Note: the PDK is modified. The flow below ran on ASAP7 with modified .lib files, in which the cells' delays, pin capacitances and power were randomly rescaled. The results are therefore not those of the original ASAP7. The other PDK files (.lef, .gds, wire RC) are unchanged.

==> config.mk <==
export PLATFORM = asap7
export DESIGN_NAME = pc_sequencer_flat
export DESIGN_NICKNAME = d
export VERILOG_FILES = /design/src/rtl/pc_sequencer_if.sv /design/src/rtl/pc_sequencer.sv /design/src/flat_wrapper.sv
export SDC_FILE = /design/constraint.sdc
export NUM_CORES = 1
export LEC_CHECK = 0
export BC_NLDM_LIB_FILES = /design/modified/asap7sc7p5t_AO_RVT_FF_nldm_211120.lib /design/modified/asap7sc7p5t_INVBUF_RVT_FF_nldm_220122.lib /design/modified/asap7sc7p5t_OA_RVT_FF_nldm_211120.lib /design/modified/asap7sc7p5t_SIMPLE_RVT_FF_nldm_211120.lib /design/modified/asap7sc7p5t_SEQ_RVT_FF_nldm_220123.lib
export BUFFER_PORTS_ARGS = -buffer_cell BUFx3_ASAP7_75t_R
export CAP_MARGIN = 10
export CELL_PAD_IN_SITES_DETAIL_PLACEMENT = 1
export CELL_PAD_IN_SITES_GLOBAL_PLACEMENT = 2
export CORE_MARGIN = 3
export CORE_UTILIZATION = 18
export CORNER = BC
export DETAILED_ROUTE_END_ITERATION = 10
export PLACE_DENSITY_LB_ADDON = 0.1
export SLEW_MARGIN = 20
export SYNTH_ARGS = -nofsm -noshare
export SYNTH_HDL_FRONTEND = slang
export SYNTH_SLANG_ARGS = --single-unit
==> constraint.sdc <==
# times in ps, capacitances in fF
create_clock -name Clock -period 136 [get_ports Clock]
set_input_delay 6.8 -clock Clock [delete_from_list [all_inputs] [get_ports Clock]]
set_output_delay 6.8 -clock Clock [all_outputs]
set_load 2 [all_outputs]
==> src/rtl/pc_sequencer_if.sv <==
// Fetch-side bus of the program-counter sequencer.
// The slave modport is the sequencer; the master modport is the fetch/branch
// logic that drives control inputs and consumes the fetch address.
interface pc_sequencer_if #(
  parameter int WIDTH = 32
);
  logic             FetchReady;
  logic             Redirect;
  logic [WIDTH-1:0] RedirectPC;
  logic             Trap;
  logic             Halt;
  logic             Resume;
  logic             Call;
  logic             Ret;
  logic [WIDTH-1:0] PC;
  logic             FetchValid;
  logic             Wrapped;
  logic             Halted;
  logic             RasEmpty;

  modport master (
    output FetchReady, Redirect, RedirectPC, Trap, Halt, Resume, Call, Ret,
    input  PC, FetchValid, Wrapped, Halted, RasEmpty
  );

  modport slave (
    input  FetchReady, Redirect, RedirectPC, Trap, Halt, Resume, Call, Ret,
    output PC, FetchValid, Wrapped, Halted, RasEmpty
  );
endinterface

==> src/rtl/pc_sequencer.sv <==
// Program counter for the fetch stage: sequential advance by STEP on accepted
// fetches, redirect/trap/return loads with fixed priority, wrap to RESET_VECTOR
// above PC_LIMIT, halt/resume control.
// Optional return-address stack: define PC_SEQUENCER_RAS_EN.
module pc_sequencer #(
  parameter int               WIDTH        = 32,
  parameter int               STEP         = 4,
  parameter logic [WIDTH-1:0] RESET_VECTOR = '0,
  parameter logic [WIDTH-1:0] PC_LIMIT     = WIDTH'(52),
  parameter logic [WIDTH-1:0] TRAP_VECTOR  = WIDTH'('h80),
  parameter int               RAS_DEPTH    = 4
) (
  input logic            Clock,
  input logic            ResetN,
  pc_sequencer_if.slave  bus
);

  localparam logic [WIDTH-1:0] STEP_W     = WIDTH'(STEP);
  localparam logic [WIDTH-1:0] ALIGN_MASK = ~(STEP_W - 1'b1);

  typedef enum logic [1:0] {BOOT, RUN, HALTED} state_t;

  state_t           state_q;
  logic [WIDTH-1:0] pc_q;
  logic             fv_q;
  logic             wrapped_q;
  logic             halted_q;

  logic [WIDTH-1:0] pc_d;
  logic             wrapped_d;
  logic             run_d;
  logic [WIDTH-1:0] cand_pc;
  logic             cand_ld;
  logic             accept;
  logic             active;
  logic             ret_sel;
  logic [WIDTH-1:0] seq_pc;

  // Return-stack view shared with the PC select logic
  logic             ras_empty;
  logic [WIDTH-1:0] ras_top;
  logic             ras_ret;

  assign accept = fv_q & bus.FetchReady;
  assign active = (state_q != BOOT);
  assign seq_pc = pc_q + STEP_W;

  assign bus.PC         = pc_q;
  assign bus.FetchValid = fv_q;
  assign bus.Wrapped    = wrapped_q;
  assign bus.Halted     = halted_q;
  assign bus.RasEmpty   = ras_empty;

`ifdef PC_SEQUENCER_RAS_EN
  localparam int                 PTR_W    = (RAS_DEPTH > 1) ? $clog2(RAS_DEPTH) : 1;
  localparam logic [PTR_W:0]     RAS_FULL = (PTR_W + 1)'(RAS_DEPTH);

  logic [WIDTH-1:0] ras_q [RAS_DEPTH];
  logic [PTR_W-1:0] sp_q;
  logic [PTR_W:0]   cnt_q;
  logic             push;
  logic             pop;

  assign ras_empty = (cnt_q == '0);
  assign ras_top   = ras_q[sp_q - 1'b1];
  assign ras_ret   = bus.Ret;
  // Call pushes the return address on an accepted fetch; Ret wins over Call and
  // Trap leaves the stack untouched.
  assign push      = accept & bus.Call & ~bus.Ret & ~bus.Trap;
  assign pop       = ret_sel & ~ras_empty;

  // Circular stack: sp points at the next free slot, overflow overwrites oldest
  always_ff @(posedge Clock) begin
    if (!ResetN) begin
      sp_q  <= '0;
      cnt_q <= '0;
    end else if (pop) begin
      sp_q  <= sp_q - 1'b1;
      cnt_q <= cnt_q - 1'b1;
    end else if (push) begin
      ras_q[sp_q] <= seq_pc;
      sp_q        <= sp_q + 1'b1;
      if (cnt_q != RAS_FULL) cnt_q <= cnt_q + 1'b1;
    end
  end
`else
  localparam int unused_ras_depth = RAS_DEPTH;
  logic unused_ras_in;

  assign ras_empty     = 1'b1;
  assign ras_top       = '0;
  assign ras_ret       = 1'b0;
  assign unused_ras_in = ^{bus.Call, bus.Ret};
`endif

  // Next-PC select: Trap > Redirect > Ret > Accept > hold, with wrap check
  always_comb begin
    ret_sel   = active & ras_ret & ~bus.Trap & ~bus.Redirect;
    cand_pc   = pc_q;
    cand_ld   = 1'b0;
    pc_d      = pc_q;
    wrapped_d = 1'b0;
    if (bus.Trap) begin
      pc_d = TRAP_VECTOR;
    end else if (bus.Redirect) begin
      cand_pc = bus.RedirectPC & ALIGN_MASK;
      cand_ld = 1'b1;
    end else if (ret_sel) begin
      if (ras_empty) begin
        pc_d      = RESET_VECTOR;
        wrapped_d = 1'b1;
      end else begin
        cand_pc = ras_top;
        cand_ld = 1'b1;
      end
    end else if (accept) begin
      cand_pc = seq_pc;
      cand_ld = 1'b1;
    end
    if (cand_ld) begin
      if (cand_pc > PC_LIMIT) begin
        pc_d      = RESET_VECTOR;
        wrapped_d = 1'b1;
      end else begin
        pc_d = cand_pc;
      end
    end
    // Trap always lands in RUN; otherwise Halt beats Resume
    run_d = bus.Trap ||
            ((state_q == RUN)    && !bus.Halt) ||
            ((state_q == HALTED) && !bus.Halt && bus.Resume);
  end

  // Control FSM with registered PC and status outputs
  always_ff @(posedge Clock) begin
    if (!ResetN) begin
      state_q   <= BOOT;
      pc_q      <= RESET_VECTOR;
      fv_q      <= 1'b0;
      wrapped_q <= 1'b0;
      halted_q  <= 1'b0;
    end else begin
      case (state_q)
        RUN, HALTED: begin
          pc_q      <= pc_d;
          wrapped_q <= wrapped_d;
          if (run_d) begin
            state_q  <= RUN;
            fv_q     <= 1'b1;
            halted_q <= 1'b0;
          end else begin
            state_q  <= HALTED;
            fv_q     <= 1'b0;
            halted_q <= 1'b1;
          end
        end
        default: begin
          state_q   <= RUN;
          fv_q      <= 1'b1;
          wrapped_q <= 1'b0;
          halted_q  <= 1'b0;
        end
      endcase
    end
  end

endmodule

==> src/flat_wrapper.sv <==
// flat-port wrapper written by rule: the top's interface ports become plain ports
module pc_sequencer_flat 
#(
  parameter int               WIDTH        = 32,
  parameter int               STEP         = 4,
  parameter logic [WIDTH-1:0] RESET_VECTOR = '0,
  parameter logic [WIDTH-1:0] PC_LIMIT     = WIDTH'(52),
  parameter logic [WIDTH-1:0] TRAP_VECTOR  = WIDTH'('h80),
  parameter int               RAS_DEPTH    = 4
)
  (Clock, ResetN, bus_FetchReady, bus_Redirect, bus_RedirectPC, bus_Trap, bus_Halt, bus_Resume, bus_Call, bus_Ret, bus_PC, bus_FetchValid, bus_Wrapped, bus_Halted, bus_RasEmpty);
  pc_sequencer_if #(.WIDTH(WIDTH)) bus_i ();
  input logic Clock;
  input logic ResetN;
  input wire logic [$bits(bus_i.FetchReady)-1:0] bus_FetchReady;
  input wire logic [$bits(bus_i.Redirect)-1:0] bus_Redirect;
  input wire logic [$bits(bus_i.RedirectPC)-1:0] bus_RedirectPC;
  input wire logic [$bits(bus_i.Trap)-1:0] bus_Trap;
  input wire logic [$bits(bus_i.Halt)-1:0] bus_Halt;
  input wire logic [$bits(bus_i.Resume)-1:0] bus_Resume;
  input wire logic [$bits(bus_i.Call)-1:0] bus_Call;
  input wire logic [$bits(bus_i.Ret)-1:0] bus_Ret;
  output wire logic [$bits(bus_i.PC)-1:0] bus_PC;
  output wire logic [$bits(bus_i.FetchValid)-1:0] bus_FetchValid;
  output wire logic [$bits(bus_i.Wrapped)-1:0] bus_Wrapped;
  output wire logic [$bits(bus_i.Halted)-1:0] bus_Halted;
  output wire logic [$bits(bus_i.RasEmpty)-1:0] bus_RasEmpty;
  assign bus_i.FetchReady = bus_FetchReady;
  assign bus_i.Redirect = bus_Redirect;
  assign bus_i.RedirectPC = bus_RedirectPC;
  assign bus_i.Trap = bus_Trap;
  assign bus_i.Halt = bus_Halt;
  assign bus_i.Resume = bus_Resume;
  assign bus_i.Call = bus_Call;
  assign bus_i.Ret = bus_Ret;
  assign bus_PC = bus_i.PC;
  assign bus_FetchValid = bus_i.FetchValid;
  assign bus_Wrapped = bus_i.Wrapped;
  assign bus_Halted = bus_i.Halted;
  assign bus_RasEmpty = bus_i.RasEmpty;
  pc_sequencer #(.WIDTH(WIDTH), .STEP(STEP), .RESET_VECTOR(RESET_VECTOR), .PC_LIMIT(PC_LIMIT), .TRAP_VECTOR(TRAP_VECTOR), .RAS_DEPTH(RAS_DEPTH)) u_core (.Clock(Clock), .ResetN(ResetN), .bus(bus_i));
endmodule
==> asap7_excerpts/config.mk <==
# From asap7/config.mk (excerpt)
# A value set with ?= is a default, which the design's own settings replace.
export DONT_USE_CELLS          = *x1p*_ASAP7* *xp*_ASAP7*
export DONT_USE_CELLS          += SDF* ICG*
export PLACE_DENSITY ?= 0.60
export MIN_ROUTING_LAYER       ?= M2
export MIN_CLK_ROUTING_LAYER   ?= M4
export MAX_ROUTING_LAYER       ?= M7
==> asap7_excerpts/tech.lef <==
# From asap7/lef/asap7_tech_1x_201209.lef (excerpt)
LAYER M2
  TYPE ROUTING ;
  DIRECTION HORIZONTAL ;
  WIDTH 0.018 ;
  PITCH 0.045 0.036 ;
END M2
LAYER M3
  TYPE ROUTING ;
  DIRECTION VERTICAL ;
  PITCH 0.036 ;
  WIDTH 0.018 ;
END M3
LAYER M4
  TYPE ROUTING ;
  DIRECTION HORIZONTAL ;
  PITCH 0.048 ;
  WIDTH 0.024 ;
END M4
LAYER M5
  TYPE ROUTING ;
  DIRECTION VERTICAL ;
  PITCH 0.048 ;
  WIDTH 0.024 ;
END M5
LAYER M6
  TYPE ROUTING ;
  DIRECTION HORIZONTAL ;
  PITCH 0.064 ;
  WIDTH 0.032 ;
END M6
LAYER M7
  TYPE ROUTING ;
  DIRECTION VERTICAL ;
  PITCH 0.064 ;
  WIDTH 0.032 ;
  TYPE ROUTING ;
  DIRECTION VERTICAL ;
END M7
# From asap7/lef/asap7sc7p5t_28_R_1x_220121a.lef (excerpt)
SITE asap7sc7p5t
  CLASS CORE ;
  SIZE 0.054 BY 0.270 ;
END asap7sc7p5t
==> asap7_excerpts/setRC.tcl <==
# From asap7/setRC.tcl (excerpt)
# Resistance in kohm and capacitance in fF, per um of wire. Final timing uses extracted values instead.
set_layer_rc -layer M2 -resistance 4.62311E-02 -capacitance 1.84542E-01
set_layer_rc -layer M3 -resistance 3.63251E-02 -capacitance 1.53955E-01
set_layer_rc -layer M4 -resistance 2.03083E-02 -capacitance 1.89434E-01
set_layer_rc -layer M5 -resistance 1.93005E-02 -capacitance 1.71593E-01
set_layer_rc -layer M6 -resistance 1.18619E-02 -capacitance 1.76146E-01
set_layer_rc -layer M7 -resistance 1.25311E-02 -capacitance 1.47030E-01
set_wire_rc -signal -resistance 3.23151E-02 -capacitance 1.73323E-01
set_wire_rc -clock -resistance 5.13971E-02 -capacitance 1.44549E-01
==> asap7_excerpts/modified/cells.lib <==
/* modified .lib: these are not the original PDK's values */
/* Excerpt of the modified library that the flow read. Cells: for some kinds of gate, the type with
   the most total area after synthesis of the first run. It also covers part of the worst setup path
   after layout of the first run. Some of that path's arcs have their delay table, with only the
   index points near the path's slews and loads. Of an arc's conditions, only those that set its
   delay on the path are kept. The other tables are samples, cut to their first index points. All
   files have the units and conditions of the first. Everything else is left out. */
/* /design/modified/asap7sc7p5t_AO_RVT_FF_nldm_211120.lib (modified) */
library (asap7sc7p5t_AO_RVT_FF_nldm_211120) {
  delay_model : table_lookup;
  capacitive_load_unit (1,ff);
  leakage_power_unit : "1pW";
  time_unit : "1ps";
  voltage_unit : "1V";
  nom_voltage : 0.77;
  lu_table_template (delay_template_7x7_x1) {
    variable_1 : input_net_transition;
    variable_2 : total_output_net_capacitance;
  }
  cell (AO21x1_ASAP7_75t_R) {
    area : 0.08748;
    leakage_power () {
      value : 93.4972;
    }
    pin (Y) {
      direction : output;
      function : "(A1 * A2) + (B)";
      max_capacitance : 46.08;
    }
    pin (A1) {
      direction : input;
      capacitance : 0.582808;
    }
    pin (A2) {
      direction : input;
      capacitance : 0.596123;
    }
    pin (B) {
      direction : input;
      capacitance : 0.596395;
    }
  }
  cell (AO22x2_ASAP7_75t_R) {
    area : 0.1458;
    pin (Y) {
      direction : output;
      function : "(A1 * A2) + (B1 * B2)";
      max_capacitance : 92.16;
      timing () {
        related_pin : "B1";
        timing_sense : positive_unate;
        timing_type : combinational;
        when : "(!A1 * A2 * B2)";
        cell_rise (delay_template_7x7_x1) {
          index_1 ("5, 10");
          index_2 ("1.44, 2.88");
          values ( \
            "8.05581, 9.40705", \
            "8.52751, 9.87584" \
          );
        }
      }
    }
    pin (A1) {
      direction : input;
      capacitance : 0.538342;
    }
    pin (A2) {
      direction : input;
      capacitance : 0.585096;
    }
    pin (B1) {
      direction : input;
      capacitance : 0.572818;
    }
    pin (B2) {
      direction : input;
      capacitance : 0.60984;
    }
  }
}
/* /design/modified/asap7sc7p5t_INVBUF_RVT_FF_nldm_220122.lib (modified) */
library (asap7sc7p5t_INVBUF_RVT_FF_nldm_211120) {
  lu_table_template (delay_template_7x7_x1) {
    variable_1 : input_net_transition;
    variable_2 : total_output_net_capacitance;
  }
  power_lut_template (power_template_7x7_x1) {
    variable_1 : input_transition_time;
    variable_2 : total_output_net_capacitance;
  }
  cell (BUFx2_ASAP7_75t_R) {
    area : 0.0729;
    leakage_power () {
      value : 100.895;
    }
    pin (Y) {
      direction : output;
      function : "A";
      max_capacitance : 92.16;
      timing () {
        related_pin : "A";
        timing_sense : positive_unate;
        timing_type : combinational;
        cell_rise (delay_template_7x7_x1) {
          index_1 ("5, 10, 20");
          index_2 ("1.44, 2.88");
          values ( \
            "11.5497, 13.6312", \
            "12.9375, 15.0137", \
            "15.3969, 17.4602" \
          );
        }
      }
      internal_power () {
        related_pin : "A";
        rise_power (power_template_7x7_x1) {
          index_1 ("5, 10");
          index_2 ("1.44, 2.88");
          values ( \
            "0.261356, 0.273283", \
            "0.253533, 0.263919" \
          );
        }
      }
    }
    pin (A) {
      direction : input;
      capacitance : 0.796318;
    }
  }
  cell (INVx1_ASAP7_75t_R) {
    area : 0.04374;
    leakage_power () {
      value : 32.29;
    }
    pin (Y) {
      direction : output;
      function : "!A";
      max_capacitance : 46.08;
      timing () {
        related_pin : "A";
        timing_sense : negative_unate;
        timing_type : combinational;
        cell_rise (delay_template_7x7_x1) {
          index_1 ("5, 10, 20");
          index_2 ("0.72, 1.44");
          values ( \
            "3.75808, 5.18704", \
            "4.82754, 6.40386", \
            "6.34103, 8.43486" \
          );
        }
      }
      internal_power () {
        related_pin : "A";
        rise_power (power_template_7x7_x1) {
          index_1 ("5, 10, 20");
          index_2 ("0.72, 1.44, 2.88");
          values ( \
            "0.235732, 0.242782, 0.248567", \
            "0.22697, 0.231213, 0.235507", \
            "0.23003, 0.231688, 0.233072" \
          );
        }
      }
    }
    pin (A) {
      direction : input;
      capacitance : 0.909342;
    }
  }
}
/* /design/modified/asap7sc7p5t_OA_RVT_FF_nldm_211120.lib (modified) */
library (asap7sc7p5t_OA_RVT_FF_nldm_211120) {
  lu_table_template (delay_template_7x7_x1) {
    variable_1 : input_net_transition;
    variable_2 : total_output_net_capacitance;
  }
  cell (OA211x2_ASAP7_75t_R) {
    area : 0.11664;
    pin (Y) {
      direction : output;
      function : "(A1 * B * C) + (A2 * B * C)";
      max_capacitance : 92.16;
      timing () {
        related_pin : "B";
        timing_sense : positive_unate;
        timing_type : combinational;
        when : "(A1 * A2 * C)";
        cell_fall (delay_template_7x7_x1) {
          index_1 ("10, 20, 40");
          index_2 ("2.88, 5.76");
          values ( \
            "26.7268, 30.8062", \
            "29.5141, 33.5951", \
            "35.6798, 39.7559" \
          );
        }
      }
    }
    pin (A1) {
      direction : input;
      capacitance : 0.703516;
    }
    pin (A2) {
      direction : input;
      capacitance : 0.741545;
    }
    pin (B) {
      direction : input;
      capacitance : 0.568122;
    }
    pin (C) {
      direction : input;
      capacitance : 0.581439;
    }
  }
  cell (OA21x2_ASAP7_75t_R) {
    area : 0.10206;
    leakage_power () {
      value : 123.129;
    }
    pin (Y) {
      direction : output;
      function : "(A1 * B) + (A2 * B)";
      max_capacitance : 92.16;
    }
    pin (A1) {
      direction : input;
      capacitance : 0.803864;
    }
    pin (A2) {
      direction : input;
      capacitance : 0.843037;
    }
    pin (B) {
      direction : input;
      capacitance : 0.827217;
    }
  }
}
/* /design/modified/asap7sc7p5t_SIMPLE_RVT_FF_nldm_211120.lib (modified) */
library (asap7sc7p5t_SIMPLE_RVT_FF_nldm_250407) {
  lu_table_template (delay_template_7x7) {
    variable_1 : input_net_transition;
    variable_2 : total_output_net_capacitance;
  }
  cell (AND2x2_ASAP7_75t_R) {
    area : 0.08748;
    cell_leakage_power : 51.1781;
    leakage_power () {
      value : 51.1781;
    }
    pin (Y) {
      direction : output;
      function : "(A * B)";
      max_capacitance : 92.16;
    }
    pin (A) {
      direction : input;
      capacitance : 0.605114;
    }
    pin (B) {
      direction : input;
      capacitance : 0.617402;
    }
  }
  cell (AND3x4_ASAP7_75t_R) {
    area : 0.20412;
    pin (Y) {
      direction : output;
      function : "(A * B * C)";
      max_capacitance : 184.32;
      timing () {
        related_pin : "A";
        timing_sense : positive_unate;
        timing_type : combinational;
        cell_rise (delay_template_7x7) {
          index_1 ("5, 10, 20");
          index_2 ("2.88, 5.76, 11.52");
          values ( \
            "10.2095, 11.8038, 14.4505", \
            "10.9491, 12.5427, 15.1865", \
            "12.4437, 14.0308, 16.6725" \
          );
        }
      }
    }
    pin (A) {
      direction : input;
      capacitance : 1.16123;
    }
    pin (B) {
      direction : input;
      capacitance : 1.11356;
    }
    pin (C) {
      direction : input;
      capacitance : 1.15152;
    }
  }
  cell (NAND2x1_ASAP7_75t_R) {
    area : 0.08748;
    cell_leakage_power : 76.6739;
    leakage_power () {
      value : 76.6739;
    }
    pin (Y) {
      direction : output;
      function : "(!A) + (!B)";
      max_capacitance : 46.08;
      timing () {
        related_pin : "B";
        timing_sense : negative_unate;
        timing_type : combinational;
        cell_fall (delay_template_7x7) {
          index_1 ("10, 20");
          index_2 ("0.72, 1.44");
          values ( \
            "3.54232, 4.5867", \
            "4.29009, 5.67644" \
          );
        }
      }
    }
    pin (A) {
      direction : input;
      capacitance : 0.971082;
    }
    pin (B) {
      direction : input;
      capacitance : 0.972495;
    }
  }
  cell (NOR2x1_ASAP7_75t_R) {
    area : 0.08748;
    cell_leakage_power : 36.2396;
    leakage_power () {
      value : 36.2396;
    }
    pin (Y) {
      direction : output;
      function : "(!A * !B)";
      max_capacitance : 46.08;
    }
    pin (A) {
      direction : input;
      capacitance : 1.38359;
    }
    pin (B) {
      direction : input;
      capacitance : 1.40232;
    }
  }
  cell (NOR3x1_ASAP7_75t_R) {
    area : 0.16038;
    pin (Y) {
      direction : output;
      function : "(!A * !B * !C)";
      max_capacitance : 46.08;
      timing () {
        related_pin : "C";
        timing_sense : negative_unate;
        timing_type : combinational;
        cell_rise (delay_template_7x7) {
          index_1 ("10, 20, 40");
          index_2 ("2.88, 5.76, 11.52");
          values ( \
            "10.7641, 15.9497, 26.2665", \
            "12.089, 17.2954, 27.6342", \
            "13.9211, 19.5603, 30.0287" \
          );
        }
      }
    }
    pin (A) {
      direction : input;
      capacitance : 1.82274;
    }
    pin (B) {
      direction : input;
      capacitance : 1.77354;
    }
    pin (C) {
      direction : input;
      capacitance : 1.72364;
    }
  }
  cell (OR4x1_ASAP7_75t_R) {
    area : 0.10206;
    cell_leakage_power : 66.2414;
    leakage_power () {
      value : 66.2414;
    }
    pin (Y) {
      direction : output;
      function : "(A) + (B) + (C) + (D)";
      max_capacitance : 46.08;
      timing () {
        related_pin : "B";
        timing_sense : positive_unate;
        timing_type : combinational;
        cell_fall (delay_template_7x7) {
          index_1 ("5, 10, 20");
          index_2 ("1.44, 2.88");
          values ( \
            "18.3682, 21.6125", \
            "19.0173, 22.261", \
            "20.4892, 23.7344" \
          );
        }
      }
    }
    pin (A) {
      direction : input;
      capacitance : 0.643791;
    }
    pin (B) {
      direction : input;
      capacitance : 0.601372;
    }
    pin (C) {
      direction : input;
      capacitance : 0.600087;
    }
    pin (D) {
      direction : input;
      capacitance : 0.617834;
    }
  }
  cell (TIEHIx1_ASAP7_75t_R) {
    area : 0.04374;
    cell_leakage_power : 0.501611;
    leakage_power () {
      value : 0.501611;
    }
    pin (H) {
      direction : output;
      function : "1";
    }
  }
}
/* /design/modified/asap7sc7p5t_SEQ_RVT_FF_nldm_220123.lib (modified) */
library (asap7sc7p5t_SEQ_RVT_FF_nldm_220123) {
  lu_table_template (delay_template_7x7) {
    variable_1 : input_net_transition;
    variable_2 : total_output_net_capacitance;
  }
  power_lut_template (passive_power_template_7x1) {
    variable_1 : input_transition_time;
  }
  cell (DFFHQNx1_ASAP7_75t_R) {
    area : 0.2916;
    leakage_power () {
      value : 105.489;
    }
    pin (QN) {
      direction : output;
      function : "IQN";
      max_capacitance : 46.08;
      timing () {
        related_pin : "CLK";
        timing_sense : non_unate;
        timing_type : rising_edge;
        cell_fall (delay_template_7x7) {
          index_1 ("10, 20, 40");
          index_2 ("2.88, 5.76");
          values ( \
            "34.476, 41.5632", \
            "36.6439, 43.7334", \
            "39.7798, 46.8692" \
          );
        }
      }
    }
    pin (CLK) {
      direction : input;
      capacitance : 0.469809;
      internal_power () {
        when : "(!D * !QN)";
        fall_power (passive_power_template_7x1) {
          index_1 ("5, 10, 20");
          values ( \
            "1.28469, 1.27432, 1.26509" \
          );
        }
      }
    }
    pin (D) {
      direction : input;
      capacitance : 0.559215;
    }
    ff (IQN,IQNN) {
      clocked_on : "CLK";
      next_state : "!D";
    }
  }
}
Results with the modified .lib:
# After elaboration in Yosys (flattened, before gate mapping)
# Index checks and enable logic that the tools add are counted.
[word_totals] out_inout_bits=36 inputBits=41 regBits=37 word_cells=37
[op_classes] n_lt_le_gt_ge=1 eq_ne=2 addsub=1 n_mux=15 n_reduce_logical=11 n_bitwise=1
[op_table] operator="$mux W32" n=6
[op_table] operator="$add A32 B3 Y32 const B" n=1
[op_table] operator="$gt A32 B6 Y1 const B" n=1
[op_table] operator="$mux W1" n=8
[op_table] operator="$reduce_and A2 Y1" n=2
[op_table] operator="$logic_and A1 B1 Y1" n=3
[op_table] operator="$reduce_and A3 Y1" n=1
[op_table] operator="$eq A2 B1 Y1 const B" n=1
[op_table] operator="$eq A2 B2 Y1 const B" n=1
[op_table] operator="$logic_or A1 B1 Y1" n=2
[op_table] operator="$mux W2" n=1
[op_table] operator="$reduce_bool A2 Y1" n=1
[op_table] operator="$reduce_or A2 Y1" n=1
[op_table] operator="$and A1 B1 Y1" n=1
[op_table] operator="$logic_not A1 Y1" n=1

# Longest topological paths before layout
# Gate-level depths: netlist of the first run.
[logic_depth] word_depth=7 ltp_mapped=7 ltp_nobuf=7

# Least setup slack after synthesis of the first run
# No wires, ideal clock.
[synth_timing] path_type="register -> register" from="register u_core.pc_q[2], in the netlist u_core.bus.PC[2]" to="register u_core.pc_q[4], in the netlist u_core.bus.PC[4]" setup_ps=11.8 t_arrival_ps=132.9 path_stages_with_launch=8 synth_period_minus_slack_ps=144.7 required_time_ps=124.2 path_slack_ps=-8.7 n_path_buf=0 cell_sequence="DFFHQNx1 NOR3x1 NAND2x1 OR4x1 OA211x2 NAND3x2 AND3x2 AO22x2"
[synth_between] elab_chain_len=7
[synth_rtl] item="start, declared" line_no="pc_sequencer.sv:24" text="logic [WIDTH-1:0] pc_q;"
[synth_rtl] item="start signal, assigned" line_no="pc_sequencer.sv:145" text="pc_q <= pc_d;"
[synth_rtl] item="$add A32 B3 Y32" line_no="pc_sequencer.sv:46" text="assign seq_pc = pc_q + STEP_W;"
[synth_rtl] item="$mux W32" line_no="pc_sequencer.sv:116" text="end else if (accept) begin"
[synth_rtl] item="$mux W32" line_no="pc_sequencer.sv:105" text="end else if (bus.Redirect) begin"
[synth_rtl] item="$mux W32 (*)" line_no="pc_sequencer.sv:103" text="if (bus.Trap) begin"
[synth_rtl] item="$gt A32 B6 Y1" line_no="pc_sequencer.sv:121" text="if (cand_pc > PC_LIMIT) begin"
[synth_rtl] item="$mux W32 (*)" line_no="pc_sequencer.sv:121"
[synth_rtl] item="$mux W32 (*)" line_no="pc_sequencer.sv:120" text="if (cand_ld) begin"
# Every way passes the cells marked *; elsewhere a longest branch is shown, timed or not.
# A chain may end at the register's enable or synchronous reset.

# Worst setup path in the final report of the first run
[layout_timing] from="register u_core.pc_q[3], in the netlist u_core.bus.PC[3]" to="register u_core.pc_q[4], in the netlist u_core.bus.PC[4]"
# Same word-level chain as after synthesis.

# Use of the excerpt's cells after synthesis of the first run
[synth_cells_by_type] cell="DFFHQNx1" n=10 area_um2=2.916
[synth_cells_by_type] cell="BUFx2" n=27 area_um2=1.968
[synth_cells_by_type] cell="INVx1" n=17 area_um2=0.744
[synth_cells_by_type] cell="OR4x1" n=7 area_um2=0.714
[synth_cells_by_type] cell="AO21x1" n=8 area_um2=0.700
[synth_cells_by_type] cell="AO22x2" n=4 area_um2=0.583
[synth_cells_by_type] cell="OA21x2" n=5 area_um2=0.510
[synth_cells_by_type] cell="NAND2x1" n=5 area_um2=0.437
[synth_cells_by_type] cell="NOR2x1" n=5 area_um2=0.437
[synth_cells_by_type] cell="AND2x2" n=4 area_um2=0.350
[synth_cells_by_type] cell="OA211x2" n=3 area_um2=0.350
[synth_cells_by_type] cell="NOR3x1" n=1 area_um2=0.160
[synth_cells_by_type] cell="TIEHIx1" n=1 area_um2=0.044
[synth_cells_by_type] cell="other types (16)" n=24 area_um2=2.901
[synth_cells_by_type] cell="total" n=121 area_um2=12.816

# Slew, load and delay along the final worst setup path of the first run
# Loads are pin plus wire capacitance. Wire resistance can move a delay away from a plain table lookup.
[layout_path_start] path_type="register -> register" launch_clk_at_ps=27.6
[layout_arcs] cell="DFFHQNx1" pins="CLK->QN" edges="rise->fall" wire_delay_in_ps=0.0 input_transition_ps=13.4 fanout=3 load_cap_fF=4.27 arc_delay_ps=38.3
[layout_arcs] cell="NOR3x1" pins="C->Y" edges="fall->rise" wire_delay_in_ps=0.8 input_transition_ps=26.6 fanout=3 load_cap_fF=2.97 arc_delay_ps=12.7
[layout_arcs] cell="NAND2x1" pins="B->Y" edges="rise->fall" wire_delay_in_ps=0.3 input_transition_ps=17.5 fanout=1 load_cap_fF=0.68 arc_delay_ps=4.0
[layout_arcs] cell="OR4x1" pins="B->Y" edges="fall->fall" wire_delay_in_ps=0.1 input_transition_ps=4.9 fanout=3 load_cap_fF=2.24 arc_delay_ps=20.1
[layout_arcs] cell="OA211x2" pins="B->Y" edges="fall->fall" wire_delay_in_ps=0.2 input_transition_ps=12.6 fanout=2 load_cap_fF=3.25 arc_delay_ps=27.9
[layout_arcs] cell="NAND3x2" pins="A->Y" edges="fall->rise" wire_delay_in_ps=0.2 input_transition_ps=14.2 fanout=3 load_cap_fF=3.50 arc_delay_ps=7.5
[layout_arcs] cell="AND3x4" pins="A->Y" edges="rise->rise" wire_delay_in_ps=0.2 input_transition_ps=11.8 fanout=4 load_cap_fF=2.80 arc_delay_ps=11.1
[layout_arcs] cell="AO22x2" pins="B1->Y" edges="rise->rise" wire_delay_in_ps=0.2 input_transition_ps=5.6 fanout=1 load_cap_fF=0.67 arc_delay_ps=7.4
[layout_capture] t_arrival_ps=158.7 required_time_ps=158.9 path_slack_ps=0.2

Results with the modified .lib:
==> flow_summary.ini, run 1 <==
[logic_synthesis]
async_flop_share_pct = 0
synth.most_common_cell = BUFx2
ys_seq_area_share_pct = 22.8
yosysWarnings = 1
ys_top_cells_by_count = BUFx2, INVx1, DFFHQNx1
synth_area_um2 = 12.8
synth-main-ff-cell = DFFHQNx1
ys_ff_latch = 10
yosysTopAreaCellShare_pct = 22.8
ys_top_cells_by_area = DFFHQNx1, BUFx2, INVx1
avgSynthCellArea_um2 = 0.106
synth_cell_types = 29
yosysTopAreaCell = DFFHQNx1
netlist_instances = 121

[floorplan]
die_area_um2 = 208
row_count = 30
coreArea_um2 = 67.8
die_h_um = 14.4
io_pins = 77
die_w_um = 14.4
start_util_pct = 18.9

[clocking]
numCtsBuffers = 3
cts_buffer_depth = 2
cts_max_level = 1
cts_tree = built
worstSkewPairLatency_ps = 28
cts-root-buf = BUFx2
postCtsSetupBuffers = 0
clk_pin_slew_worst_paths_ps = 13
clock_sinks = 10

[placement]
portBuffers = 46
hpwlAfterDp_um = 482
finalWeightedCongestion = 0.515
postPlaceCellArea_um2 = 18.3

[global_routing]
grt_max_degree = 10
gr-usage-m3_pct = 4.68
busiest_layer = M3
grt_usage_pct = 2.92
grt_use_m2_pct = 4.17
grt_overflow = 0
grt_pass1_vias = 1290
m4_usage_pct = 2.84
grt_pass1_wl_um = 732

[pwr]
ir_drop_mv = 3.41
finalPower_w = 0.000434
leakage_nw = 11.2
power_density_nw_per_um2 = 22700

[detailed_routing]
dr.pass1.iters = 2
drc = 0
dr.first_iter.drc_count = 9
vias = 1219
ant_nets = 0
wl_per_cell_um = 2.15
vias_per_cell = 5.04
wl_um = 521

[worst_setup_path]
critPathMaxFanout = 4
crit_family = simple AND/OR/NAND/NOR gates
slowest_stage = DFFHQNx1
worstSetupPathType = reg -> reg
endpoint_kind = register
path_cells = NOR3x1, NAND2x1, OR4x1, OA211x2, NAND3x2, AND3x4, AO22x2
worst_ep_arrival_time_ps = 159
crit_required_ps = 159
cp-start-kind = register
worst-path-buf-inv = 0
slowest_delay_ps = 38

[sta]
skew_ps = 2.00
maxSlewViolCount = 0
fin_crit_ps = 136
timing_hold_violations_final = 0
fin_crit_sh_pct = 99.8
tightest_slew_ps = 27.9
max_freq_mhz = 7370
relSlewSlack_pct = 91.3
rsz0062_at_grt = true
setup_viol = 0

[final_layout]
nFillCells = 432
stdcell_area_um2 = 19.2
synthToLayoutAreaGrowth_pct = 49.5
finish.net_count = 224
antennaDiodeCount = 0
drive_gt1_share_pct = 49.5

[run]
drv_cap = 0

[min_path]
min_path_type = in -> reg

[run_status]
status = complete, no violations
-- kinds of logic (layout without fill, tap and decap cells) --
logic type,count (synthesis),in the layout,share of synthesized area (%)
DFF,10,10,22.8
AOI/OAI and AO/OA,28,28,25.7
and+or+nand+nor,36,36,28.6
other,2,26,0.683
buffers and inverters,45,82,22.3
-- power by group --
| part | switching (W) | internal, W |
|---|---|---|
| logic | 0.0000558 | 0.0000787 |
| registers | 0.00000270 | 0.000202 |
| clock network | 0.0000446 | 0.0000504 |
-- layout make-up --
class / instances / area [um^2] / area share (%)
Tap cell: 60 / 1.75 / 9.13
Tie cell: 26 / 1.14 / 5.94
Inverter: 17 / 0.744 / 3.88
Timing Repair Buffer: 61 / 5.22 / 27.2
Clock buffer: 4 / 0.306 / 1.60
Sequential cell: 10 / 2.93 / 15.3
Multi-Input combinational cell: 64 / 7.07 / 36.9
-- worst register-to-register path, stage by stage (launching register included) --
cell      delay [ps]
DFFHQNx1          38
NOR3x1            14
NAND2x1            4
OR4x1             20
OA211x2           28
NAND3x2            8
AND3x4            11
AO22x2             8
-- final timing paths --
| check | from | to | slack, ps | depth (start not counted) |
|---|---|---|---|---|
| max reg2reg | u_core.bus.PC[3] | u_core.bus.PC[4] | 0.2 | 7 |
| max | u_core.bus.PC[3] | u_core.bus.PC[4] | 0.2 | 7 |
| min reg2reg | u_core.bus.PC[1] | u_core.bus.PC[1] | 32 | 1 |
| min | bus_RedirectPC[2] | u_core.bus.PC[2] | 3 | 4 |
-- through the flow --
stage          util (%)  TNS, ps  worst slack, ps  instances  hold WS [ps]
2_1_floorplan         -    -15.1            -5.07        145          5.90
3_3_place_gp       26.9    -16.0            -5.39        230          19.1
3_5_place_dp       26.9    -13.7            -4.70        230          18.8
4_1_cts            28.3        0            0.158        242          1.93
5_1_grt            28.3    -12.6            -3.71        242          1.43
6_report           28.3        0            0.246        242          2.85
-- flip-flops by register name, indices dropped and copies added, names as in the netlist --
name	cells
u_core.state_q	1
u_core.bus.Wrapped	1
u_core.bus.PC	7
u_core.bus.FetchValid	1
-- layer usage --
layer	part of all wire (%)	wire, um	vias to the layer above
M4	15	79	66
M7	0	0	-
M6	0	0	0
M1	-	-	485
M2	28	146	583
M5	20	105	0
M3	36	190	85
-- cells in the final DEF (no fill, tap or decap), drive strengths merged, types with 4 or more instances in the layout --
master   n
AND2     4
OR4      7
TIELO   25
INV     17
DFFHQN  10
NAND2    5
AO21     8
AO22     4
BUF     65
OA21     5
NOR2     5
-- timing repair --
action / in CTS / in global routing
gates resized for setup: 1 / 0
pin swaps: 1 / 0
hold buffers: 8 / 0
setup endpoints to repair: 4 / 4
hold endpoints to repair: 5 / 0
No activity file was read; power rests on OpenSTA's default activity.
==> run 2: changes to the inputs <==
--- a/config.mk
+++ b/config.mk
@@ -14,6 +14,7 @@
 export CORE_UTILIZATION = 18
 export CORNER = BC
 export DETAILED_ROUTE_END_ITERATION = 10
+export HOLD_SLACK_MARGIN = 15.0
 export PLACE_DENSITY_LB_ADDON = 0.1
 export SLEW_MARGIN = 20
 export SYNTH_ARGS = -nofsm -noshare
Results with the modified .lib:
==> flow_summary.ini, run 2 (synthesis results as in run 1) <==
[global_routing]
grt_max_degree = 10
grt_pass1_vias = 1372
grt_pass1_wl_um = 754
grt_usage_pct = 2.98
grt_overflow = 0

[detailed_routing]
dr_wl_m4_um = 80
dr.pass1.iters = 4
wl_per_cell_um = 2.08
m3_length_um = 199
ant_nets = 0
vias_per_cell = 4.89
vias = 1251
route.layer.m2.wl_um = 149
drc = 0
wl_um = 533
dr.first_iter.drc_count = 8

[min_path]
min_to = u_core.bus.FetchValid
worstHoldPathCells = 5
min_path_type = in -> reg
hp-start = ResetN

[clocking]
cts_tree = built
cts_buffer_depth = 2
numCtsBuffers = 3
cts_max_level = 1
clk_pin_slew_worst_paths_ps = 15
worstSkewPairLatency_ps = 28
cts-root-buf = BUFx2
clock_sinks = 10

[final_layout]
largest_register_ffs = 7
layout_common_cells = BUFx3, TIELOx1, BUFx2
synthToLayoutAreaGrowth_pct = 57.4
antennaDiodeCount = 0
stdcell_area_um2 = 20.2
fin_util_pct = 29.8
drive_gt1_share_pct = 53.1
nFillCells = 446
final_common_cell = BUFx3
finish.net_count = 238

[pwr]
finalPower_w = 0.000446
power_density_nw_per_um2 = 22100
leakage_nw = 12.0
ir_drop_mv = 3.45

[placement]
portBuffers = 46
hpwlAfterDp_um = 482
finalWeightedCongestion = 0.515
postPlaceCellArea_um2 = 18.3

[floorplan]
start_util_pct = 18.9
die_w_um = 14.4
die_h_um = 14.4
io_pins = 77
row_count = 30
die_area_um2 = 208
coreArea_um2 = 67.8

[sta]
rsz0062_at_grt = true
maxSlewViolCount = 0
tightest_slew_ps = 27.7
fin_crit_sh_pct = 100
timing_hold_violations_final = 0
fin_crit_ps = 136
relSlewSlack_pct = 91.3
setup_viol = 0
skew_ps = 2.14
max_freq_mhz = 7360

[worst_setup_path]
r2r_slack_ps = 0.07
slowest_delay_ps = 37
worstSetupPathType = reg -> reg
endpoint_kind = register
path_cells = BUFx3, NOR2x1, AO211x2, OA211x2, AO21x2, NAND3x2, AND3x4, AO22x2
reg2reg_from = u_core.bus.FetchValid
cp-start-kind = register
crit_required_ps = 158
critPathMaxFanout = 4
worst_ep_arrival_time_ps = 158
rr_endpoint = u_core.bus.PC[3]
reg2reg_depth = 8
slowest_stage = DFFHQNx1

[run_status]
status = complete, no violations

[run]
drv_cap = 0
## run 2: cell count changes in the layout (fill, tap and decap cells not counted), sizes merged
| cell | delta |
|---|---|
| BUF | +14 |
## run 2: how the worst max path moves through the flow
stage	startpoint	to	slack, ps	cells past startpoint
after floorplan	u_core.bus.PC[2]	u_core.bus.PC[5]	-5	7
after global placement	u_core.bus.PC[3]	u_core.bus.PC[3]	-5	7
after detailed placement	u_core.bus.PC[3]	u_core.bus.PC[3]	-5	7
after CTS	u_core.bus.PC[3]	u_core.bus.PC[4]	0.2	7
after global routing	u_core.bus.PC[3]	u_core.bus.PC[4]	-4	7
final	u_core.bus.FetchValid	u_core.bus.PC[3]	0.07	8
## run 2: cell type report
type	count	area [um^2]	share of cell area, %
Tie cell	26	1.14	5.64
Inverter	17	0.744	3.68
Tap cell	60	1.75	8.67
Sequential cell	10	2.93	14.5
Clock buffer	4	0.306	1.52
Timing Repair Buffer	75	6.24	30.9
Multi-Input combinational cell	64	7.07	35.0
## run 2: worst max-delay path, delay by kind of cell, from the launching register on
kind | cells | cell delay (ps)
AO/OA/AOI/OAI | 4 | 50
flip-flops | 1 | 37
buffers and inverters | 1 | 17
AND/OR/NAND/NOR | 3 | 25
## run 2: metrics by stage
step	setup slack [ps]	hold WS, ps	setup TNS (ps)	cells
2_1_floorplan	-5.07	5.90	-15.1	145
3_3_place_gp	-5.39	19.1	-16.0	230
3_5_place_dp	-4.70	18.8	-13.7	230
4_1_cts	0.155	16.8	0	256
5_1_grt	-3.72	16.9	-12.7	256
6_report	0.0659	17.5	0	256
## run 2: metal layers
layer | vias up | part of all wire [%] | track usage (%)
M5 | 0 | 20 | 3.11
M4 | 66 | 15 | 2.78
M1 | 513 | - | -
M7 | - | 0 | 0
M3 | 92 | 37 | 4.91
M6 | 0 | 0 | 0
M2 | 580 | 28 | 4.30
## run 2: what timing repair did
item	in CTS	in global routing
setup endpoints to repair	4	4
pin swaps	1	0
endpoints found under the hold margin	10	0
hold buffers	22	0
setup buffers	0	0
resized for setup	1	0
## run 2: power breakdown
part	total (W)	switching [W]	internal, W
Clock	0.0000956	0.0000452	0.0000504
Combinational	0.000146	0.0000588	0.0000868
Sequential	0.000205	0.00000271	0.000202
==> run 3: changes to the inputs <==
--- a/config.mk
+++ b/config.mk
@@ -16,6 +16,7 @@
 export DETAILED_ROUTE_END_ITERATION = 10
 export HOLD_SLACK_MARGIN = 15.0
 export PLACE_DENSITY_LB_ADDON = 0.1
+export REMOVE_ABC_BUFFERS = 1
 export SLEW_MARGIN = 20
 export SYNTH_ARGS = -nofsm -noshare
 export SYNTH_HDL_FRONTEND = slang
Results with the modified .lib:
==> flow_summary.ini, run 3 (synthesis results as in run 1) <==
[run_status]
status = complete, no violations

[worst_setup_path]
path_cells = NOR3x1, NAND2x1, OR4x1, OA211x2, NAND3x2, AND3x4, AO22x2
worst_ep_arrival_time_ps = 157
cp-start-kind = register
slowest_stage = DFFHQNx1
crit_family = simple AND/OR/NAND/NOR gates
critPathMaxFanout = 4
slowest_delay_ps = 37
worstSetupPathType = reg -> reg
crit_required_ps = 159
endpoint_kind = register
worst-path-buf-inv = 0

[global_routing]
grt_pass1_wl_um = 791
grt_pass1_vias = 1477
grt_usage_pct = 3.10
grt_max_degree = 10
grt_overflow = 0

[clocking]
numCtsBuffers = 3
clock_sinks = 10
cts_max_level = 1
clk_pin_slew_worst_paths_ps = 15
worstSkewPairLatency_ps = 28
cts_buffer_depth = 2
cts_tree = built
cts-root-buf = BUFx2

[pwr]
ir_drop_mv = 4.21
power_density_nw_per_um2 = 22000
leakage_nw = 12.3

[sta]
whs_ps = 16.6
maxSlewViolCount = 0
finalWorstSetupSlack_ps = 1.64
fin_crit_ps = 134
relSlewSlack_pct = 91.4
skew_ps = 1.56
max_freq_mhz = 7440
setup_viol = 0
fin_crit_sh_pct = 98.8
timing_hold_violations_final = 0
rsz0062_at_grt = true
tightest_slew_ps = 27.7

[detailed_routing]
wl_um = 541
drc = 0
vias = 1293
ant_nets = 0
vias_per_cell = 4.99
wl_per_cell_um = 2.09
dr.pass1.iters = 3
dr.first_iter.drc_count = 18

[final_layout]
largest_register_ffs = 7
final_common_cell = BUFx3
finish.net_count = 241
seqCellArea_um2 = 2.92
fin_util_pct = 30.2
stdcell_area_um2 = 20.4
synthToLayoutAreaGrowth_pct = 59.5
drive_gt1_share_pct = 53.8
antennaDiodeCount = 0
multiInputGateArea_um2 = 7.09
layout_common_cells = BUFx3, TIELOx1, BUFx2
nFillCells = 437

[floorplan]
start_util_pct = 18.9
die_h_um = 14.4
die_area_um2 = 208
die_w_um = 14.4
row_count = 30
io_pins = 77
coreArea_um2 = 67.8

[placement]
postPlaceCellArea_um2 = 18.3
place_worst_setup_slack_ps = -6.75
portBuffers = 46
finalWeightedCongestion = 0.505
hpwlAfterDp_um = 485

[run]
drv_cap = 0

[min_path]
min_path_type = in -> reg
==> run 3: timing repair <==
action,CTS,global route
setup endpoints to repair,4,4
hold endpoints to repair,10,0
pin swaps,5,3
gates resized for setup,1,2
hold buffers,22,0
setup buffers,1,0
==> run 3: layout make-up <==
cell class / instances / area share, %
Timing Repair Buffer: 78 / 31.8
Tap cell: 60 / 8.56
Inverter: 17 / 3.64
Clock buffer: 4 / 1.50
Sequential cell: 10 / 14.3
Multi-Input combinational cell: 64 / 34.7
Tie cell: 26 / 5.56
==> run 3: worst reg2reg max path: stages (launching register included) <==
cell      delay, ps
DFFHQNx1         37
NOR3x1           12
NAND2x1           4
OR4x1            21
OA211x2          28
NAND3x2           8
AND3x4           11
AO22x2            8
==> run 3: final timing paths <==
path | cells past startpoint | from | endpoint | slack, ps
worst max-delay path | 7 | u_core.bus.PC[3] | u_core.bus.PC[4] | 2
worst min-delay path | 5 | ResetN | u_core.bus.FetchValid | 17
worst max register to register | 7 | u_core.bus.PC[3] | u_core.bus.PC[4] | 2
worst min register to register | 1 | u_core.bus.PC[1] | u_core.bus.PC[1] | 32
==> run 3: metrics by stage <==
| step | TNS, ps | total power (W) | cells |
|---|---|---|---|
| 2_1_floorplan | -34.7 | 0.000281 | 117 |
| 3_3_place_gp | -31.3 | 0.000340 | 232 |
| 3_5_place_dp | -26.2 | 0.000340 | 232 |
| 4_1_cts | 0 | 0.000449 | 259 |
| 5_1_grt | -6.27 | 0.000463 | 259 |
| 6_report | 0 | 0.000449 | 259 |
==> run 3: routing by layer <==
metal  vias up  wire length (um)  track usage [%]  part of all wire [%]
M4          62                74             2.80                    14
M6           2                 0                0                     0
M2         612               151             4.34                    28
M7           -                 0                0                     0
M1         520                 -                -                     -
M5           2               108             3.45                    20
M3          95               206             5.15                    38
==> run 3: where the power goes <==
part | switching, W | internal [W] | leakage (nW)
sequential | 0.00000255 | 0.000202 | 1.14
combinational | 0.0000600 | 0.0000887 | 11.0
clock | 0.0000452 | 0.0000504 | 0.227
total | 0.000108 | 0.000341 | 12.3
